==> config.mk <==
export PLATFORM = asap7
export DESIGN_NAME = background_small_fetch
export DESIGN_NICKNAME = d
export VERILOG_FILES = /design/src/rtl/background_small_fetch_pkg.sv /design/src/rtl/background_small_scroll_ctrl.sv /design/src/rtl/background_small_fetch.sv
export SDC_FILE = /design/constraint.sdc
export NUM_CORES = 1
export LEC_CHECK = 0
export ABC_AREA = 1
export BUFFER_PORTS_ARGS = -buffer_cell BUFx2_ASAP7_75t_R
export CORE_ASPECT_RATIO = 0.7
export CORE_MARGIN = 0.5
export CORE_UTILIZATION = 40
export CORNER = TC
export DETAILED_ROUTE_END_ITERATION = 12
export GPL_TIMING_DRIVEN = 0
export HOLD_SLACK_MARGIN = 6.0
export PLACE_DENSITY_LB_ADDON = 0.25
export SLEW_MARGIN = 20
export SYNTH_ARGS = -nofsm -noshare
export SYNTH_HDL_FRONTEND = slang
export SYNTH_SLANG_ARGS = --single-unit
==> constraint.sdc <==
# times in ps, capacitances in fF
create_clock -name Clk -period 180 [get_ports Clk]
set_input_delay 36 -clock Clk [delete_from_list [all_inputs] [get_ports Clk]]
set_output_delay 36 -clock Clk [all_outputs]
set_load 2 [all_outputs]
==> src/rtl/background_small_fetch_pkg.sv <==
// Shared constants, scroll-state enum and address helper for the background fetch block.
// Ports: none (package only).
// Used by background_small_fetch and background_small_scroll_ctrl.
package background_small_pkg;

  localparam int BG_W      = 512;
  localparam int BG_H      = 240;
  localparam int BG_ADDR_W = 17;
  localparam int FETCH_LAT = 2;
  localparam int SCREEN_H  = 480;

  localparam logic [3:0] BLACK_IDX = 4'd2;
  localparam logic [7:0] BY_MAX    = 8'(BG_H - 1);

  typedef enum logic {
    S_IDLE    = 1'b0,
    S_PENDING = 1'b1
  } scroll_state_t;

  // Row-major address into the 512-wide background; the column wraps at 512
  // because the 9-bit sum simply drops its carry.
  function automatic logic [BG_ADDR_W-1:0] bg_addr(input logic [7:0] by,
                                                   input logic [8:0] bx,
                                                   input logic [8:0] sx);
    logic [8:0] col;
    col = bx + sx;
    return {by, col};
  endfunction

endpackage

==> src/rtl/background_small_scroll_ctrl.sv <==
// Horizontal scroll controller: buffers a requested scroll value and applies it only
// at frame_start so the image never tears mid-frame. Last request before a frame wins.
// Ports: clk/rst_n, frame_start, scroll_req, scroll_x_in -> scroll_ack (1-cycle pulse), scroll_x.
module background_small_scroll_ctrl
  import background_small_pkg::*;
(
  input  logic       clk,
  input  logic       rst_n,
  input  logic       frame_start,
  input  logic       scroll_req,
  input  logic [8:0] scroll_x_in,
  output logic       scroll_ack,
  output logic [8:0] scroll_x
);

  scroll_state_t state, state_nxt;
  logic [8:0]    pending, pending_nxt;
  logic [8:0]    scroll_nxt;
  logic          ack_nxt;

  always_ff @(posedge clk or negedge rst_n) begin
    if (!rst_n) begin
      state      <= S_IDLE;
      pending    <= '0;
      scroll_x   <= '0;
      scroll_ack <= 1'b0;
    end else begin
      state      <= state_nxt;
      pending    <= pending_nxt;
      scroll_x   <= scroll_nxt;
      scroll_ack <= ack_nxt;
    end
  end

  always_comb begin
    state_nxt   = state;
    pending_nxt = pending;
    scroll_nxt  = scroll_x;
    ack_nxt     = 1'b0;
    case (state)
      S_IDLE: begin
        if (scroll_req && frame_start) begin
          // Request lands exactly on the frame boundary: apply it directly.
          scroll_nxt = scroll_x_in;
          ack_nxt    = 1'b1;
        end else if (scroll_req) begin
          pending_nxt = scroll_x_in;
          ack_nxt     = 1'b1;
          state_nxt   = S_PENDING;
        end
      end
      S_PENDING: begin
        if (scroll_req && frame_start) begin
          // The fresh request supersedes the buffered one.
          scroll_nxt = scroll_x_in;
          ack_nxt    = 1'b1;
          state_nxt  = S_IDLE;
        end else if (frame_start) begin
          scroll_nxt = pending;
          state_nxt  = S_IDLE;
        end else if (scroll_req) begin
          pending_nxt = scroll_x_in;
          ack_nxt     = 1'b1;
        end
      end
      default: state_nxt = S_IDLE;
    endcase
  end

endmodule

==> src/rtl/background_small_fetch.sv <==
// Background index fetch: maps the 640x480 raster onto a 2x-upscaled 512x240 index ROM
// with optional horizontal scroll (enabled by macro BG_SCROLL_EN; default build has none).
// Ports: Clk/Reset_n, DrawX/DrawY/blank raster in, frame_start, scroll_req/scroll_x_in ->
//   scroll_ack, rom_addr -> rom_q (sync ROM), index_out/index_valid after 2 cycles, scroll_x.
module background_small_fetch
  import background_small_pkg::*;
(
  input  logic                 Clk,
  input  logic                 Reset_n,
  input  logic [9:0]           DrawX,
  input  logic [9:0]           DrawY,
  input  logic                 blank,
  input  logic                 frame_start,
  input  logic                 scroll_req,
  input  logic [8:0]           scroll_x_in,
  output logic                 scroll_ack,
  output logic [BG_ADDR_W-1:0] rom_addr,
  input  logic [3:0]           rom_q,
  output logic [3:0]           index_out,
  output logic                 index_valid,
  output logic [8:0]           scroll_x
);

  logic [8:0] bx;
  logic [8:0] by_raw;
  logic [7:0] by;
  logic       active;
  logic       blank_d1, blank_d2;

`ifdef BG_SCROLL_EN
  background_small_scroll_ctrl u_scroll (
    .clk        (Clk),
    .rst_n      (Reset_n),
    .frame_start(frame_start),
    .scroll_req (scroll_req),
    .scroll_x_in(scroll_x_in),
    .scroll_ack (scroll_ack),
    .scroll_x   (scroll_x)
  );
  logic unused_bits;
  assign unused_bits = DrawX[0];
`else
  assign scroll_x   = '0;
  assign scroll_ack = 1'b0;
  logic unused_bits;
  assign unused_bits = ^{DrawX[0], frame_start, scroll_req, scroll_x_in};
`endif

  assign bx     = DrawX[9:1];
  assign by_raw = DrawY[9:1];
  // Rows past the visible area clamp to the last image row so the address
  // stays inside the ROM even while the raster runs through vertical blank.
  assign by     = (by_raw > {1'b0, BY_MAX}) ? BY_MAX : by_raw[7:0];
  assign active = blank && (DrawY < 10'(SCREEN_H));

  // Stage 1: address register. Stage 2 is the ROM's own output register,
  // so the blank flag is delayed twice to stay aligned with rom_q.
  always_ff @(posedge Clk or negedge Reset_n) begin
    if (!Reset_n) begin
      rom_addr <= '0;
      blank_d1 <= 1'b0;
      blank_d2 <= 1'b0;
    end else begin
      rom_addr <= bg_addr(by, bx, scroll_x);
      blank_d1 <= active;
      blank_d2 <= blank_d1;
    end
  end

  assign index_out   = blank_d2 ? rom_q : BLACK_IDX;
  assign index_valid = blank_d2;

endmodule

# Word level (Yosys, flattened, before mapping)
# Cells that the tools add are included.
dict set report classes {
  n_mux 2
  magnitude_cmp 2
  reduce_logical 1
}
# operator n
set ops {}
lappend ops {{10-bit by 9-bit less-than comparator with 1-bit output (second input constant)} 1}
lappend ops {{9-bit by 8-bit greater-than comparator with 1-bit output (second input constant)} 1}
lappend ops {{8-bit two-way mux} 1}
lappend ops {{4-bit two-way mux} 1}
lappend ops {{1-bit logical AND} 1}
dict set report word_totals {
  reg_bits 19
  out_inout_bits 32
  elab_cells 8
  in_bits 38
}

# Logic depth before layout (Yosys ltp)
# Gate-level depths: netlist of the first run.
dict set report depth {
  ltp_word 2
  ltp_mapped 3
  mapped_depth_nobuf 3
}

# Least setup slack after synthesis of the first run
# No wires, ideal clock.
dict set report synth_timing {
  path_kind {reg-to-output}
  start {reg blank_d2 (netlist: index_valid)}
  end {out index_out[0]}
  stages_incl_launch_ff 3
  t_arrival_ps 109.1
  n_path_buf 0
  path_slack_ps 34.9
  t_required_ps 144.0
  path_cell_list {DFFASRHQNx1 INVx1 AND2x2}
}
dict set report synth_via {
  elab_chain_len 1
}
# element line_no
set synth_lines {}
lappend synth_lines {{start, declared} background_small_fetch.sv:28} ;# logic blank_d1, blank_d2;
lappend synth_lines {{start signal, assigned} background_small_fetch.sv:66} ;# blank_d2 <= blank_d1;
lappend synth_lines {{4-bit two-way mux} background_small_fetch.sv:70} ;# assign index_out = blank_d2 ? rom_q : BLACK_IDX;
lappend synth_lines {{end, declared} background_small_fetch.sv:19} ;# output logic [3:0] index_out,
# Every way passes these cells.

# Worst setup path after layout of the first run
dict set report layout_timing {
  start {reg blank_d2 (netlist: index_valid)}
  end {out index_out[2]}
}
# The elaborated chain is that of the path after synthesis.

==> qor.yml, run 1 <==
outcome:
  status: "finished, violations left"
  violations: "setup timing"
route:
  via_per_inst: 4.01
  firstDrtPassIters: 2
  wl_per_cell_um: 0.809
  drc: 0
  drt_iter0_drc: 1
  ant_nets: 0
  vias: 838
  drt-total-wl_um: 169
timing:
  rsz0062_at_grt: "true"
  worst_pin_slew_ps: 80.5
  worst_slack_ps: -22.6
  finalClockSkew_ps: 0.00780
  setup_viol: 5
  period_share: 1.13
  timing.final.hold_violations: 0
  relSlewSlack: 0.749
  drv_slew: 0
  fmax_mhz: 4930
  min_period_ps: 203
  fin_setup_tns_ps: -88.9
floorplan:
  die_y_um: 5.39
  dieArea_um2: 39.1
  start_util: 0.410
  core_um2: 26.8
  placementRows: 16
  top_level_ports: 70
  die_width_um: 7.27
yosys:
  synth_area_per_cell_um2: 0.145
  seq_area_frac_synth: 0.655
  synth_seq_cells: 19
  synth_top_cells_by_area: "DFFASRHQNx1 (66%), INVx1 (10%), BUFx2 (6.6%)"
  netlist_area_um2: 11.0
  postSynthCellCount: 76
  yosys_warnings: 1
  ys_types: 12
  synthDominantCellAreaShare: 0.655
  synth_top_area_cell: "DFFASRHQNx1"
layout:
  fin_area_um2: 18.6
  final_nets: 216
  drive_gt1_frac: 0.531
  area_growth_pct: 69.6
  nFillCells: 151
  n_antenna_cell: 0
clock_tree:
  cts-root-buf: "BUFx2"
  post-cts-setup-buffer-count: 0
  clock_sinks: 19
  cts_tree: "built"
  clk_pin_slew_ps: 30
  numCtsBuffers: 3
  clock_latency_ps: 44
  clock_path_buffers: 2
  htree_num_levels: 1
placement:
  dp_slack_ps: 23.9
  numPortBuffers: 46
  gp_congestion: 0.491
  dp_hpwl_um: 134
  dpl-instance-area_um2: 16.5
global_routing:
  grt_max_degree: 20
  grtUsageTotal: 0.0614
  grt_pass1_vias: 894
  grt_pass1_wl_um: 298
  grt-ovfl-total: 0
power:
  power.density_nw_per_um2: 11800
  p_leak_uw: 0.0131
  p_total_uw: 220
  vdd_drop_max_mv: 2.96
worst_setup_path:
  critical_path.startpoint_type: "register"
  crit_required_ps: 144
  path_class: "register to output port"
  crit_arrival_ps: 167
  cp_cell_sequence: "INVx2, AND2x2, BUFx3"
  cp_slowest_stage_delay_ps: 68
  cpMaxStageDelayCell: "DFFASRHQNx1"
  worstSetupEndpointType: "output port"
  cp_max_fo: 4
min_path:
  worstHoldPathType: "input pin to async pin"
run:
  cap_violations: 0
==> cells in the final DEF (no fill, tap or decap) <==
| cell type | instances |
|---|---|
| BUFx6f | 1 |
| OR2x2 | 4 |
| TIEHIx1 | 19 |
| TIELOx1 | 10 |
| OAI21x1 | 1 |
| AND2x2 | 3 |
| BUFx3 | 4 |
| NOR2x1 | 2 |
| INVx1 | 25 |
| DFFASRHQNx1 | 19 |
| AOI21x1 | 1 |
| INVx2 | 1 |
| NAND2x1 | 6 |
| AND2x4 | 2 |
| BUFx2 | 79 |
==> registers in the layout, summed over array words and instances (netlist names) <==
| name | count |
|---|---|
| blank_d1 | 1 |
| rom_addr | 17 |
| index_valid | 1 |
==> Yosys cell counts <==
cell,instances
TIEHIx1,1
NAND2x1,6
INVx1,26
AOI21x1,1
AND2x2,3
DFFASRHQNx1,19
AND2x4,2
OR2x2,4
TIELOx1,1
NOR2x1,2
BUFx2,10
OAI21x1,1
==> cell families after synthesis <==
family                 synth area share
AO/OA/AOI/OAI                    0.0212
buffers and inverters             0.170
flip-flops                        0.655
other                           0.00796
AND/OR/NAND/NOR                   0.146
==> power breakdown <==
part	switching, uW	internal, uW
registers	1.98	105
logic	26.4	28.6
clock network	35.1	22.7
==> path summary, 6_finish.rpt <==
kind                                  start      endpoint  slack (ps)  cells after the start
worst max-delay path            index_valid  index_out[2]         -23                      3
worst min-delay path                Reset_n   rom_addr[3]           9                      2
worst max register to register     blank_d1   index_valid          95                      1
worst min register to register     blank_d1   index_valid          46                      1
max in group asynchronous           Reset_n  rom_addr[11]         145                      2
min in group Clk                   DrawY[5]  rom_addr[13]          11                      3
==> critical path, delay by kind of cell (launching register included) <==
kind | cells | cell delay, ps
DFF | 1 | 68
buffers and inverters | 2 | 33
and+or+nand+nor | 1 | 21
==> cell type report <==
class | count | area, um2 | share of cell area
Timing Repair Buffer | 70 | 5.23 | 0.281
Inverter | 26 | 1.15 | 0.0618
Tie cell | 29 | 1.27 | 0.0680
Clock buffer | 4 | 0.292 | 0.0156
Multi-Input combinational cell | 19 | 1.84 | 0.0985
Buffer | 10 | 0.729 | 0.0391
Sequential cell | 19 | 7.20 | 0.386
Tap cell | 32 | 0.933 | 0.0500
==> stage by stage <==
| step | utilization | cells | hold WS (ps) |
|---|---|---|---|
| 2_1_floorplan | - | 103 | 14.8 |
| 4_1_cts | 0.692 | 209 | 9.49 |
| 5_1_grt | 0.695 | 209 | 8.45 |
| 3_3_place_gp | 0.614 | 181 | 41.4 |
| 6_report | 0.695 | 209 | 8.78 |
| 3_5_place_dp | 0.614 | 181 | 41.5 |
==> layer usage <==
layer	part of all wire	routed length [um]	GRT usage
M2	0.30	50	0.0892
M3	0.47	80	0.144
M4	0.14	24	0.0268
M5	0.077	13	0.0407
M6	0	0	0
M7	0	0	0
==> what timing repair did <==
item,in CTS,in global routing
hold buffers,24,0
pin swaps,3,1
resized for setup,5,2
endpoints found under the setup margin,5,6
endpoints found under the hold margin,33,0
Power figures use the tool's default switching activity.
==> inputs of run 2 (changes only) <==
CAP_MARGIN = 20   (was default)
TNS_END_PERCENT = 20   (was default)
==> run 2 against run 1 <==
The run still ends with setup timing unresolved. Die area stayed put. Flip-flop and latch count stayed put. Largest cell class unchanged. Critical path type unchanged. Non-clock buffer count stayed put.
==> qor.yml, run 2 (synthesized netlist as in run 1, its figures left out) <==
outcome:
  status: "finished, violations left"
  violations: "setup timing"
floorplan:
  placementRows: 16
  top_level_ports: 70
  die_y_um: 5.39
  start_util: 0.410
  dieArea_um2: 39.1
  core_um2: 26.8
  die_width_um: 7.27
worst_setup_path:
  cp_max_fo: 4
  timing.rr.end: "index_valid"
  reg2reg_depth: 1
  crit_path_end: "index_out[2]"
  critical_path.startpoint_type: "register"
  cp_cell_sequence: "INVx2, AND2x2, BUFx3"
  path_class: "register to output port"
  cp_slowest_stage_delay_ps: 68
  crit_start: "index_valid"
  crit_required_ps: 144
  crit_arrival_ps: 166
  rrSetupSlack_ps: 95
  worstSetupEndpointType: "output port"
  cpMaxStageDelayCell: "DFFASRHQNx1"
  r2r-start: "blank_d1"
power:
  p_leak_uw: 0.0128
  vdd_drop_max_mv: 2.95
  power.density_nw_per_um2: 11800
  p_total_uw: 220
timing:
  relSlewSlack: 0.749
  setup_viol: 5
  fmax_mhz: 4940
  worst_slack_ps: -22.5
  timing.final.hold_violations: 0
  finalClockSkew_ps: 0.00780
  hold_ws_ps: 8.83
  min_period_ps: 202
  rsz0062_at_grt: "true"
  period_share: 1.12
  worst_pin_slew_ps: 80.5
  drv_slew: 0
placement:
  placed_cells: 181
  numPortBuffers: 46
  gp_congestion: 0.491
  dp_hpwl_um: 134
clock_tree:
  cts_tree: "built"
  clock_sinks: 19
  htree_num_levels: 1
  numCtsBuffers: 3
  clk_pin_slew_ps: 30
  clock_latency_ps: 44
  cts-root-buf: "BUFx2"
  clock_path_buffers: 2
route:
  drc: 0
  ant_nets: 0
  vias: 839
  wl_per_cell_um: 0.804
  drt-total-wl_um: 168
  drt_iter0_drc: 2
  firstDrtPassIters: 2
  via_per_inst: 4.01
global_routing:
  grt_pass1_vias: 894
  grt_max_degree: 20
  grt-ovfl-total: 0
  grt_pass1_wl_um: 299
  grtUsageTotal: 0.0616
layout:
  area_growth_pct: 69.0
  layout_commonest_cell: "BUFx2"
  fin_cells: 209
  nFillCells: 153
  final_nets: 216
  largest_reg_flops: 17
  drive_gt1_frac: 0.531
  regArea_um2: 7.20
  n_antenna_cell: 0
  multiInputGateArea_um2: 1.84
  mostFrequentLayoutCells: "BUFx2 (80), INVx1 (25), DFFASRHQNx1 (19), TIEHIx1 (19), TIELOx1 (10)"
  regMostFlops: "rom_addr"
min_path:
  worstHoldPathType: "input pin to async pin"
run:
  cap_violations: 0
==> run 2: cell types whose count changed in the layout (fill, tap and decap cells not counted) <==
cell	previous run	this run
BUFx2	79	80
BUFx6f	1	0
==> run 2: where the power goes <==
| part | switching, uW | internal, uW | leakage [uW] | total, uW |
|---|---|---|---|---|
| registers | 1.98 | 105 | 0.00348 | 107 |
| logic | 26.3 | 28.2 | 0.00908 | 54.5 |
| clock network | 35.1 | 22.7 | 0.000273 | 57.8 |
| total | 63.4 | 156 | 0.0128 | 220 |
==> run 2: cell type report <==
| class | instances | area share |
|---|---|---|
| buffer | 10 | 0.0392 |
| clock buffer | 4 | 0.0157 |
| inverter | 26 | 0.0620 |
| multi-input combinational | 19 | 0.0989 |
| sequential | 19 | 0.388 |
| tap | 32 | 0.0502 |
| tie | 29 | 0.0683 |
| timing repair buffer | 70 | 0.278 |
==> run 2: what timing repair did <==
action / 4_1_cts / 5_1_grt
hold buffers: 24 / 0
pin swaps: 3 / 0
setup buffers: 0 / 0
endpoints found under the hold margin: 33 / 0
endpoints found under the setup margin: 5 / 6
resized for setup: 4 / 1
==> run 2: worst max-delay path, delay by kind of cell (launching register included) <==
| family | cells | cell delay [ps] |
|---|---|---|
| buf+inv | 2 | 33 |
| flops | 1 | 68 |
| simple gates | 1 | 21 |
==> run 2: metal layers <==
| layer | wire (um) | GRT usage | up-vias |
|---|---|---|---|
| M5 | 13 | 0.0407 | 0 |
| M1 | - | - | 364 |
| M3 | 79 | 0.144 | 65 |
| M6 | 0 | 0 | 0 |
| M7 | 0 | 0 | - |
| M4 | 24 | 0.0279 | 24 |
| M2 | 49 | 0.0892 | 386 |
==> run 2: how the worst min path moves through the flow <==
| stage | startpoint | end | slack (ps) | cells past startpoint |
|---|---|---|---|---|
| floorplan | Reset_n | blank_d1 | 15 | 0 |
| global placement | DrawX[5] | rom_addr[4] | 41 | 1 |
| detailed placement | DrawX[4] | rom_addr[3] | 41 | 1 |
| CTS | DrawY[5] | rom_addr[13] | 9 | 3 |
| global route | DrawY[5] | rom_addr[13] | 8 | 3 |
| finish | Reset_n | rom_addr[3] | 9 | 2 |
==> run 2: stage by stage <==
stage / area (um2) / worst slack (ps) / TNS [ps] / utilization
final: 18.6 / -22.5 / -89.6 / 0.692
after detailed placement: 16.5 / 23.9 / 0 / 0.614
after CTS: 18.6 / -23.9 / -96.2 / 0.692
after global placement: 16.5 / 25.3 / 0 / 0.614
after floorplan: 12.2 / 34.9 / 0 / -
after global routing: 18.6 / -30.6 / -130 / 0.692
==> inputs of run 3 (changes only) <==
CORE_UTILIZATION = 36   (was 40)
CTS_BUF_LIST = BUFx16f_ASAP7_75t_R   (was default)
clock period = 170 ps   (was 180 ps; I/O delays follow)
==> run 3 against run 2 <==
The run still ends with setup timing unresolved. Worst setup slack better by 4.9 ps. Die area is 9.3% higher. Non-clock buffer count is 15 lower. Clock-buffer cell count is 1 lower.
==> qor.yml, run 3 (synthesized netlist as in run 1, its figures left out) <==
layout:
  area_growth_pct: 65.4
  nFillCells: 158
  multiInputGateArea_um2: 1.84
  mostFrequentLayoutCells: "BUFx2 (62), INVx1 (26), DFFASRHQNx1 (19), TIEHIx1 (19), TIELOx1 (10)"
  fin_area_um2: 18.2
  drive_gt1_frac: 0.481
  layout_commonest_cell: "BUFx2"
  fin_util: 0.644
  largest_reg_flops: 17
  n_antenna_cell: 0
  final_nets: 201
  regMostFlops: "rom_addr"
  regArea_um2: 7.20
global_routing:
  grt_max_degree: 20
  grt_pass1_wl_um: 316
  grt_pass1_vias: 813
  grtUsageTotal: 0.0621
  grt-ovfl-total: 0
timing:
  finalClockSkew_ps: 0.163
  relSlewSlack: 0.744
  fmax_mhz: 5330
  worst_slack_ps: -17.6
  drv_slew: 0
  period_share: 1.10
  timing.final.hold_violations: 0
  min_period_ps: 188
  rsz0062_at_grt: "true"
  fin_setup_tns_ps: -66.0
  setup_viol: 5
  worst_pin_slew_ps: 81.9
floorplan:
  dieArea_um2: 42.8
  start_util: 0.389
  die_width_um: 7.60
  top_level_ports: 70
  placementRows: 16
  die_y_um: 5.62
  core_um2: 28.2
outcome:
  violations: "setup timing"
  status: "finished, violations left"
power:
  vdd_drop_max_mv: 5.52
  p_total_uw: 339
  power.density_nw_per_um2: 18700
  p_leak_uw: 0.0131
placement:
  dp_slack_ps: 16.0
  numPortBuffers: 46
  dpl-instance-area_um2: 16.5
  dp_hpwl_um: 146
  gp_congestion: 0.523
route:
  vias: 806
  wl_per_cell_um: 0.948
  firstDrtPassIters: 3
  ant_nets: 0
  via_per_inst: 4.15
  drt-total-wl_um: 184
  drc: 0
  drt_iter0_drc: 1
worst_setup_path:
  cp_cell_sequence: "INVx2, AND2x2, BUFx3"
  crit_required_ps: 136
  critical_path.startpoint_type: "register"
  cp_max_fo: 4
  path_class: "register to output port"
  worstSetupEndpointType: "output port"
  crit_arrival_ps: 154
  cp_slowest_stage_delay_ps: 63
  cpMaxStageDelayCell: "DFFASRHQNx1"
clock_tree:
  clk_pin_slew_ps: 9
  clock_sinks: 19
  clock_latency_ps: 35
  post-cts-setup-buffer-count: 0
  clock_path_buffers: 2
  cts-root-buf: "BUFx16f"
  numCtsBuffers: 3
  cts_tree: "built"
  htree_num_levels: 1
min_path:
  worstHoldPathType: "input pin to async pin"
run:
  cap_violations: 0
[run 3: cell types whose count changed in the layout (fill, tap and decap cells not counted)]
cell     delta
BUFx2      -18
BUFx16f     +3
BUFx3       -1
INVx1       +1
[run 3: final timing paths]
| path | start | end | slack, ps | cells past startpoint |
|---|---|---|---|---|
| max | index_valid | index_out[3] | -18 | 3 |
| min reg2reg | blank_d1 | index_valid | 47 | 1 |
| min | Reset_n | rom_addr[0] | 9 | 1 |
| max reg2reg | blank_d1 | index_valid | 88 | 1 |
| max in group asynchronous | Reset_n | rom_addr[1] | 142 | 1 |
| min in group Clk | DrawY[3] | rom_addr[11] | 16 | 3 |
[run 3: through the flow]
step                hold WS [ps]  instances
CTS                         9.75        194
global route                10.6        194
global placement            39.3        181
finish                      8.72        194
floorplan                   12.8        103
detailed placement          39.5        181
[run 3: layout make-up]
cell class / count / area share
sequential: 19 / 0.396
timing repair buffer: 55 / 0.223
multi-input combinational: 19 / 0.101
tie: 29 / 0.0698
inverter: 26 / 0.0634
clock buffer: 3 / 0.0529
tap: 32 / 0.0513
buffer: 10 / 0.0401
clock inverter: 1 / 0.00241
[run 3: report_power, final]
part	internal [uW]	switching [uW]	total, uW
registers	113	2.16	116
clock network	123	48.3	171
logic	25.4	26.9	52.3
[run 3: layer usage]
metal	vias to the layer above	wire, um	global-route usage
M1	334	-	-
M2	383	58	0.108
M3	64	87	0.130
M4	25	23	0.0324
M5	0	14	0.0389
M6	0	0	0
M7	-	0	0
[run 3: worst max-delay path, delay by kind of cell (launching register included)]
kind	cells	cell delay, ps
buffers and inverters	2	34
flip-flops	1	63
AND/OR/NAND/NOR	1	21
[run 3: what timing repair did]
item | in CTS | in global routing
gates resized for setup | 4 | 0
setup endpoints to repair | 5 | 5
pin swaps | 3 | 0
hold endpoints to repair | 9 | 0
hold buffers | 9 | 0
